[config.mk]
export PLATFORM = asap7
export DESIGN_NAME = wrr_arbiter
export DESIGN_NICKNAME = d
export VERILOG_FILES = /design/src/rtl/arb_pkg.sv /design/src/rtl/arb_prio_pick.sv /design/src/rtl/wrr_arbiter.sv
export SDC_FILE = /design/constraint.sdc
export NUM_CORES = 1
export LEC_CHECK = 0
export ABC_CLOCK_PERIOD_IN_PS = 350
export BUFFER_PORTS_ARGS = -buffer_cell BUFx2_ASAP7_75t_R
export CAP_MARGIN = 20
export CORE_AREA = 1 1 6.4 6.6
export CORNER = BC
export DETAILED_ROUTE_END_ITERATION = 10
export DIE_AREA = 0 0 7.4 7.6
export HOLD_SLACK_MARGIN = 6.0
export PLACE_DENSITY = 0.86
export RECOVER_POWER = 25
export SETUP_SLACK_MARGIN = 30.0
export SKIP_CTS_REPAIR_TIMING = 1
export SLEW_MARGIN = 40
export SYNTH_ARGS = -nofsm -noshare
export SYNTH_HDL_FRONTEND = slang
export SYNTH_SLANG_ARGS = --single-unit
export TNS_END_PERCENT = 30
[constraint.sdc]
# times in ps, capacitances in fF
create_clock -name clk -period 350 [get_ports clk]
set_input_delay 0 -clock clk [delete_from_list [all_inputs] [get_ports clk]]
set_output_delay 0 -clock clk [all_outputs]
set_load 5 [all_outputs]
[src/rtl/arb_pkg.sv]
// Shared types and helpers for the weighted round-robin arbiter.
package arb_pkg;

  typedef enum logic [0:0] {
    ST_IDLE  = 1'b0,
    ST_OWNED = 1'b1
  } arb_state_e;

  // Sized for the widest legal requestor count (32); callers zero-extend and truncate.
  function automatic logic [4:0] onehot_to_idx(input logic [31:0] oh);
    logic [4:0] idx;
    idx = '0;
    for (int i = 0; i < 32; i++) begin
      if (oh[i]) idx = idx | 5'(i);
    end
    return idx;
  endfunction

endpackage

[src/rtl/arb_prio_pick.sv]
// Combinational lowest-index priority picker: isolates the lowest set bit of req.
module arb_prio_pick #(
  parameter int N = 4
) (
  input  logic [N-1:0] req,
  output logic [N-1:0] gnt,
  output logic         any
);

  assign gnt = req & (~req + 1'b1);
  assign any = |req;

endmodule

[src/rtl/wrr_arbiter.sv]
// Weighted round-robin arbiter: registered one-hot grant, per-owner transfer credit, one-cycle bubble between owners.
// Optional WRR_ARBITER_LOCK_EN adds a lock input that stops credit consumption while the owner holds it.
module wrr_arbiter
  import arb_pkg::*;
#(
  parameter  int N   = 4,
  parameter  int WW  = 4,
  localparam int IDW = (N > 1) ? $clog2(N) : 1
) (
  input  logic            clk,
  input  logic            rst_an,
  input  logic [N-1:0]    req,
  input  logic [N*WW-1:0] weight,
  input  logic            done,
`ifdef WRR_ARBITER_LOCK_EN
  input  logic            lock,
`endif
  output logic [N-1:0]    grant,
  output logic [IDW-1:0]  grant_id,
  output logic            busy
);

  arb_state_e     state_q, state_d;
  logic [N-1:0]   grant_q, grant_d;
  logic [IDW-1:0] grant_id_q, grant_id_d;
  logic [IDW-1:0] ptr_q, ptr_d;
  logic [WW-1:0]  credit_q, credit_d;

  logic [N-1:0]   mask, pick_m, pick_u, winner;
  logic           any_m, any_u, lock_on, owner_req, release_own;
  logic [IDW-1:0] win_idx;
  logic [WW-1:0]  weight_arr [N];

`ifdef WRR_ARBITER_LOCK_EN
  assign lock_on = lock;
`else
  assign lock_on = 1'b0;
`endif

  for (genvar i = 0; i < N; i++) begin : g_req
    assign mask[i]       = (IDW'(i) >= ptr_q);
    assign weight_arr[i] = weight[i*WW +: WW];
  end

  arb_prio_pick #(.N(N)) u_pick_masked (
    .req (req & mask),
    .gnt (pick_m),
    .any (any_m)
  );

  arb_prio_pick #(.N(N)) u_pick_unmasked (
    .req (req),
    .gnt (pick_u),
    .any (any_u)
  );

  // Requestors at or above ptr win first; the unmasked pick handles wrap-around.
  assign winner    = any_m ? pick_m : pick_u;
  assign win_idx   = IDW'(onehot_to_idx(32'(winner)));
  assign owner_req = req[grant_id_q];

  always_comb begin
    state_d     = state_q;
    grant_d     = grant_q;
    grant_id_d  = grant_id_q;
    ptr_d       = ptr_q;
    credit_d    = credit_q;
    release_own = 1'b0;
    case (state_q)
      ST_IDLE: begin
        if (any_u) begin
          state_d    = ST_OWNED;
          grant_d    = winner;
          grant_id_d = win_idx;
          credit_d   = (weight_arr[win_idx] == '0) ? WW'(1) : weight_arr[win_idx];
        end
      end
      ST_OWNED: begin
        release_own = !owner_req || (done && !lock_on && credit_q <= WW'(1));
        if (release_own) begin
          state_d  = ST_IDLE;
          grant_d  = '0;
          credit_d = '0;
          ptr_d    = (grant_id_q == IDW'(N-1)) ? '0 : grant_id_q + 1'b1;
        end else if (done && !lock_on) begin
          credit_d = credit_q - 1'b1;
        end
      end
      default: state_d = ST_IDLE;
    endcase
  end

  always_ff @(posedge clk or negedge rst_an) begin
    if (!rst_an) begin
      state_q    <= ST_IDLE;
      grant_q    <= '0;
      grant_id_q <= '0;
      ptr_q      <= '0;
      credit_q   <= '0;
    end else begin
      state_q    <= state_d;
      grant_q    <= grant_d;
      grant_id_q <= grant_id_d;
      ptr_q      <= ptr_d;
      credit_q   <= credit_d;
    end
  end

  assign grant    = grant_q;
  assign grant_id = grant_id_q;
  assign busy     = |grant_q;

endmodule

==> out/qor.txt, run 1 <==
Yosys cell types: 35
RD Place Congestion: 0.497
Worst-Margin Slew: 65.4 ps
CTS tree: built
Die W: 7.40 um
pre-CTS WS: 116 ps
WP data required: 368 ps
syn avg cell area: 0.126 um2
Tmin final: 259 ps
max_slew headroom: 0.796
Startpoint Class: flip-flop
FILL cells: 178
register area: 4.93 um2
Worst-Skew Late Latency: 30 ps
Vert. Die Dim: 7.60 um
Tot GR Track Use: 0.0732
R2R Path Start: ptr_q[1]
area of the multi-input gates: 9.68 um2
HP Class: input pin to flip-flop
CTS clock-pin slew for the worst setup and hold paths: 17 ps
port buffer count: 29
setup tns final: 0 ps
Final period util: 0.741
setup slack, reg-to-reg: 91 ps
Leakage: 0.00969 uW
crit path to: credit_q[0]
Routed Antenna Nets: 0
Fmax: 3860 MHz
drc violations: 0
Critical path origin: ptr_q[1]
Worst path slowest cell: DFFASRHQNx1
share of layout cells above drive strength 1: 0.410
clk root buf: BUFx2
clock sink count: 13
M2 WL: 116 um
Hold Path Stages: 4
Crit Path Max Fanout: 11
worst setup margin: 90.6 ps
reg2reg end: credit_q[0]
Yosys reg bits: 13
IO Pins: 30
total CTS buffers: 3
Final Setup Violations: 0
grt ovf: 0
Max Clock Skew: 1.80 ps
Core Rows: 20
critical path capture point type: flip-flop
Inserted Diodes: 0
Max Slew Vio Count: 0
Final Hold Fails: 0
Die ar.: 56.2 um2
RSZ-0062 raised after global routing: no
DP Area: 19.1 um2
most common cell after layout, fill and taps aside: BUFx2
DRT iter0 DRCs: 46
drt via density: 6.36
CP Data Arrival Time: 277 ps
Routed WL per cell: 1.53 um
PD cells: 25,500 nW/um2
via count: 1,355
FF-to-FF path depth: 9
WHS: 4.38 ps
pin count of the biggest net entering global routing: 14
M4 Routed Length: 36 um
Critical Path Most Common Cell: BUFx2
final non-filler cell area: 19.9 um2
status: completed
Synth Warn #: 1
Mapped Cells: 126
Seq/Total Area, Yosys: 0.309
Worst path max stage delay: 67 ps
dpl hpwl: 265 um
Max Cap Viol: 0
CTS max path bufs: 2
origin of the worst min-delay path: req[1]
worst vdd ir: 11.7 mV
most frequent cells in the layout: BUFx2 (41), AO21x1 (19), DFFASRHQNx1 (13), TIEHIx1 (13), INVx1 (11)
Starting Density: 0.552
First-pass DRT Iterations: 2
Setup Crit Path Kind: flip-flop to flip-flop
core area: 28.9 um2
number of global-route vias before repair: 1,244
Nets: 197
cell chain of the critical path: AND3x1 -> AOI221x1 -> AND4x1 -> AO21x1 -> OA222x2 -> BUFx2 -> OR3x1 -> AOI22x1 -> BUFx2
H-Tree Depth: 1
M3 wire len: 160 um
Total Routed Length: 325 um
Area growth syn-to-layout: 25.2%
first-pass GRT wire length: 540 um
Post-Syn Area: 15.9 um2
[sequential cells by signal (all words and copies together), names as in the netlist]
register  count
credit_q      4
grant         4
grant_id      2
ptr_q         2
state_q       1
[layout make-up]
cell class,instances,area share
clock buffer,4,0.0146
inverter,13,0.0307
multi-input combinational,93,0.485
sequential,13,0.247
tap,40,0.0585
tie,13,0.0285
timing repair buffer,37,0.135
[critical path, delay by kind of cell, from the launching register on]
| kind | cells | cell delay, ps |
|---|---|---|
| compound gates | 4 | 75 |
| simple gates | 3 | 73 |
| flops | 1 | 67 |
| buf+inv | 2 | 30 |
[metrics by stage]
stage	power, uW	utilization	instances
3_5_place_dp	467	0.661	201
2_1_floorplan	430	-	138
4_1_cts	500	0.671	205
5_1_grt	528	0.691	213
6_report	509	0.691	213
3_3_place_gp	462	0.661	201
[cells in the mapped netlist (all sizes together)]
cell,n,area share
OAI21,3,0.022
AOI221,1,0.013
NAND2,7,0.038
DFFASRHQN,13,0.31
AND4,6,0.040
NOR2,8,0.044
AO21,21,0.12
NAND3,1,0.010
OA21,5,0.032
AO32,1,0.0073
OA211,2,0.015
OR3,7,0.039
AOI21,2,0.015
OA22,2,0.018
AND3,6,0.033
TIEHI,1,0.0027
AOI211,1,0.011
OA222,2,0.022
XNOR2,1,0.010
AO22,1,0.0082
AOI22,2,0.018
AO221,4,0.038
AND2,6,0.033
INV,13,0.038
OR2,3,0.016
BUF,6,0.042
OR4,1,0.0073
[power by group]
group,total (uW),switching (uW),leakage (uW),internal [uW]
Combinational,333,165,0.00805,168
Sequential,143,47.8,0.00146,95.2
Clock,33.1,17.9,0.000174,15.2
Total,509,231,0.00969,278
[how the worst min path moves through the flow]
stage                              to
final                        grant[1]
after CTS                 credit_q[1]
after detailed placement  credit_q[3]
after global routing         grant[1]
after floorplan           credit_q[0]
after global placement    credit_q[1]
[cells by family after synthesis]
logic type	after synthesis	share of synthesized area
buffers and inverters	19	0.0805
DFF	13	0.309
other	1	0.00274
AOI/OAI and AO/OA	47	0.336
and+or+nand+nor	45	0.262
xor gates and xnor gates	1	0.0101
[per-layer routing]
layer  up-vias  global-route usage  part of all wire
M4          12              0.0296              0.11
M1         539                   -                 -
M3          77               0.145              0.49
M7           -                   0                 0
M6           0                   0                 0
M5           0              0.0239             0.034
M2         727               0.161              0.36
Power figures use the tool's default switching activity.
==> inputs of run 2 (changes only) <==
--- a/config.mk
+++ b/config.mk
@@ -5,15 +5,16 @@
 export SDC_FILE = /design/constraint.sdc
 export NUM_CORES = 1
 export LEC_CHECK = 0
-export ABC_CLOCK_PERIOD_IN_PS = 350
+export ABC_AREA = 1
+export ABC_CLOCK_PERIOD_IN_PS = 270
 export BUFFER_PORTS_ARGS = -buffer_cell BUFx2_ASAP7_75t_R
 export CAP_MARGIN = 20
-export CORE_AREA = 1 1 6.4 6.6
+export CORE_AREA = 1 1 6.7 6.9
 export CORNER = BC
 export DETAILED_ROUTE_END_ITERATION = 10
-export DIE_AREA = 0 0 7.4 7.6
+export DIE_AREA = 0 0 7.7 7.9
 export HOLD_SLACK_MARGIN = 6.0
-export PLACE_DENSITY = 0.86
+export PLACE_DENSITY = 0.82
 export RECOVER_POWER = 25
 export SETUP_SLACK_MARGIN = 30.0
 export SKIP_CTS_REPAIR_TIMING = 1
==> constraint.sdc (replaced) <==
# times in ps, capacitances in fF
create_clock -name clk -period 270 [get_ports clk]
set_input_delay 0 -clock clk [delete_from_list [all_inputs] [get_ports clk]]
set_output_delay 0 -clock clk [all_outputs]
set_load 5 [all_outputs]
==> out/qor.txt, run 2 <==
CTS clock-pin slew for the worst setup and hold paths: 19 ps (was 17 ps)
Worst path slowest cell: DFFASRHQNx1 (unchanged)
top cells by count, synth: INVx1 (23), NAND2x1 (14), DFFASRHQNx1 (13), OAI21x1 (11) (was AO21x1 (19), DFFASRHQNx1 (13), INVx1 (11), NOR2x1 (8), NAND2x1 (7))
Placed Cells: 217 (was 201)
Worst Hold End: credit_q[0] (was grant[1])
Seq/Total Area, Yosys: 0.295 (was 0.309)
M3 wire len: 168 um (was 160 um)
pin count of the biggest net entering global routing: 14 (unchanged)
status: completed (unchanged)
main flop type after synthesis: DFFASRHQNx1 (unchanged)
core area: 32.1 um2 (was 28.9 um2)
Die ar.: 60.8 um2 (was 56.2 um2)
R2R Path Start: ptr_q[0] (was ptr_q[1])
Worst-Skew Late Latency: 31 ps (was 30 ps)
worst vdd ir: 18.9 mV (was 11.7 mV)
Tmin final: 233 ps (was 259 ps)
setup tns final: 0 ps (unchanged)
Synth Warn #: 1 (unchanged)
setup slack, reg-to-reg: 37 ps (was 91 ps)
Core Rows: 21 (was 20)
most common cell after layout, fill and taps aside: BUFx2 (unchanged)
Total Routed Length: 343 um (was 325 um)
pre-CTS WS: 30.9 ps (was 116 ps)
first-pass GRT wire length: 555 um (was 540 um)
synth top area cells: DFFASRHQNx1 (29%), OAI21x1 (7.7%), NAND2x1 (7.3%) (was DFFASRHQNx1 (31%), AO21x1 (10%), NOR2x1 (4.4%))
IO Pins: 30 (unchanged)
Post-Syn Area: 16.7 um2 (was 15.9 um2)
CP Data Arrival Time: 251 ps (was 277 ps)
Final period util: 0.864 (was 0.741)
RD Place Congestion: 0.549 (was 0.497)
drc violations: 0 (unchanged)
Die W: 7.70 um (was 7.40 um)
Max Clock Skew: 2.08 ps (was 1.80 ps)
Setup Crit Path Kind: flip-flop to flip-flop (unchanged)
Leakage: 0.0112 uW (was 0.00969 uW)
syn avg cell area: 0.126 um2 (about the same)
reg2reg end: credit_q[0] (unchanged)
Max Cap Viol: 0 (unchanged)
async set-reset flop share out of synthesis: 1.00 (unchanged)
clk root buf: BUFx2 (unchanged)
cell chain of the critical path: NAND2x1 -> AOI21x1 -> INVx1 -> NAND3x2 -> NAND2x2 -> NAND2x1 -> AOI21x1 -> NOR2x1 -> NAND2x1 -> OAI21x1 -> NAND2x1 -> AOI21x1 (was AND3x1 -> AOI221x1 -> AND4x1 -> AO21x1 -> OA222x2 -> BUFx2 -> OR3x1 -> AOI22x1 -> BUFx2)
CP top delay family: simple AND/OR/NAND/NOR gates (was compound AO/OA/AOI/OAI gates)
most frequent cells in the layout: BUFx2 (43), INVx1 (23), NAND2x1 (14) (was BUFx2 (41), AO21x1 (19), DFFASRHQNx1 (13), TIEHIx1 (13), INVx1 (11))
H-Tree Depth: 1 (unchanged)
number of global-route vias before repair: 1,299 (was 1,244)
total CTS buffers: 3 (unchanged)
PD cells: 31,600 nW/um2 (was 25,500 nW/um2)
Fmax: 4290 MHz (was 3860 MHz)
max_slew headroom: 0.865 (was 0.796)
Crit Path Max Fanout: 8 (was 11)
First-pass DRT Iterations: 2 (unchanged)
Starting Density: 0.520 (was 0.552)
CTS tree: built (unchanged)
Routed WL per cell: 1.45 um (was 1.53 um)
Final Setup Violations: 0 (unchanged)
Worst-Margin Slew: 43.3 ps (was 65.4 ps)
share of layout cells above drive strength 1: 0.385 (was 0.410)
Hold Path Stages: 7 (was 4)
Tot GR Track Use: 0.0711 (was 0.0732)
origin of the worst min-delay path: weight[4] (was req[1])
port buffer count: 29 (unchanged)
worst setup margin: 36.8 ps (was 90.6 ps)
Worst Path Buf+Inv: 1 (was 2)
M4 Routed Length: 44 um (was 36 um)
FF-to-FF path depth: 12 (was 9)
RSZ-0062 raised after global routing: no (unchanged)
clock sink count: 13 (unchanged)
Critical Path Most Common Cell: NAND2x1 (was BUFx2)
CTS max path bufs: 2 (unchanged)
area share of the leading cell type in the synthesized netlist: 0.295 (was 0.309)
Inserted Diodes: 0 (unchanged)
HP Class: input pin to flip-flop (unchanged)
final std cells w/o fill: 237 (was 213)
Mapped Cells: 133 (was 126)
WP data required: 288 ps (was 368 ps)
Routed Antenna Nets: 0 (unchanged)
most frequent cell after synthesis: INVx1 (was AO21x1)
M2 WL: 116 um (unchanged)
area leader, netlist: DFFASRHQNx1 (unchanged)
Max Slew Vio Count: 0 (unchanged)
Yosys cell types: 27 (was 35)
Nets: 219 (was 197)
via count: 1,370 (was 1,355)
Worst path max stage delay: 55 ps (was 67 ps)
total power: 700 uW (was 509 uW)
grt ovf: 0 (unchanged)
dpl hpwl: 275 um (was 265 um)
Area growth syn-to-layout: 32.5% (was 25.2%)
DRT iter0 DRCs: 49 (was 46)
Final Hold Fails: 0 (unchanged)
critical path capture point type: flip-flop (unchanged)
Vert. Die Dim: 7.90 um (was 7.60 um)
Yosys reg bits: 13 (unchanged)
Startpoint Class: flip-flop (unchanged)
drt via density: 5.78 (was 6.36)
Core Util, Final: 0.689 (was 0.691)
[run 2: worst max path at each step]
stage                   from          end  slack [ps]  cells after the start
CTS                 ptr_q[1]  credit_q[0]          28                     12
global route        ptr_q[0]  credit_q[0]          29                     12
finish              ptr_q[0]  credit_q[0]          37                     12
global placement    ptr_q[1]  credit_q[0]          37                     12
floorplan           ptr_q[1]  credit_q[0]          31                     11
detailed placement  ptr_q[1]  credit_q[0]          31                     12
[run 2: power by group]
group	switching [uW]	internal, uW	leakage, uW
sequential	31.6	123	0.00148
clock	24.6	19.7	0.000174
combinational	275	226	0.00960
[run 2: final cells by class]
cell class                 count  area, um2
inverter                      24       1.06
timing repair buffer          48       3.69
fill                         169       10.0
clock buffer                   4      0.292
sequential                    13       4.93
multi-input combinational     93       10.4
tie                           13      0.569
tap                           42       1.22
[run 2: worst min-delay path, cell delays in order]
cell     delay, ps
BUFx2           11
INVx1            6
AOI21x1          7
NOR2x1           8
OAI21x1          5
NAND2x1          7
AOI21x1          7
[run 2: cells by family (layout without fill, tap and decap cells)]
family	count (synthesis)	count (layout)	share of synthesized area
AO/OA/AOI/OAI	47	47	0.327
XOR/XNOR	3	3	0.0288
buffers and inverters	26	76	0.0812
flip-flops	13	13	0.295
other	1	13	0.00262
AND/OR/NAND/NOR	43	43	0.265
[run 2: through the flow]
step	hold slack (ps)	instance area, um2
2_1_floorplan	-16.9	17.2
3_3_place_gp	4.61	20.5
3_5_place_dp	4.57	20.5
4_1_cts	-28.0	20.8
5_1_grt	6.70	22.1
6_report	7.39	22.1
[run 2: routing by layer]
metal | global-route usage | share of wire
M3 | 0.137 | 0.49
M7 | 0 | 0
M2 | 0.159 | 0.34
M5 | 0.0209 | 0.038
M4 | 0.0314 | 0.13
M6 | 0 | 0
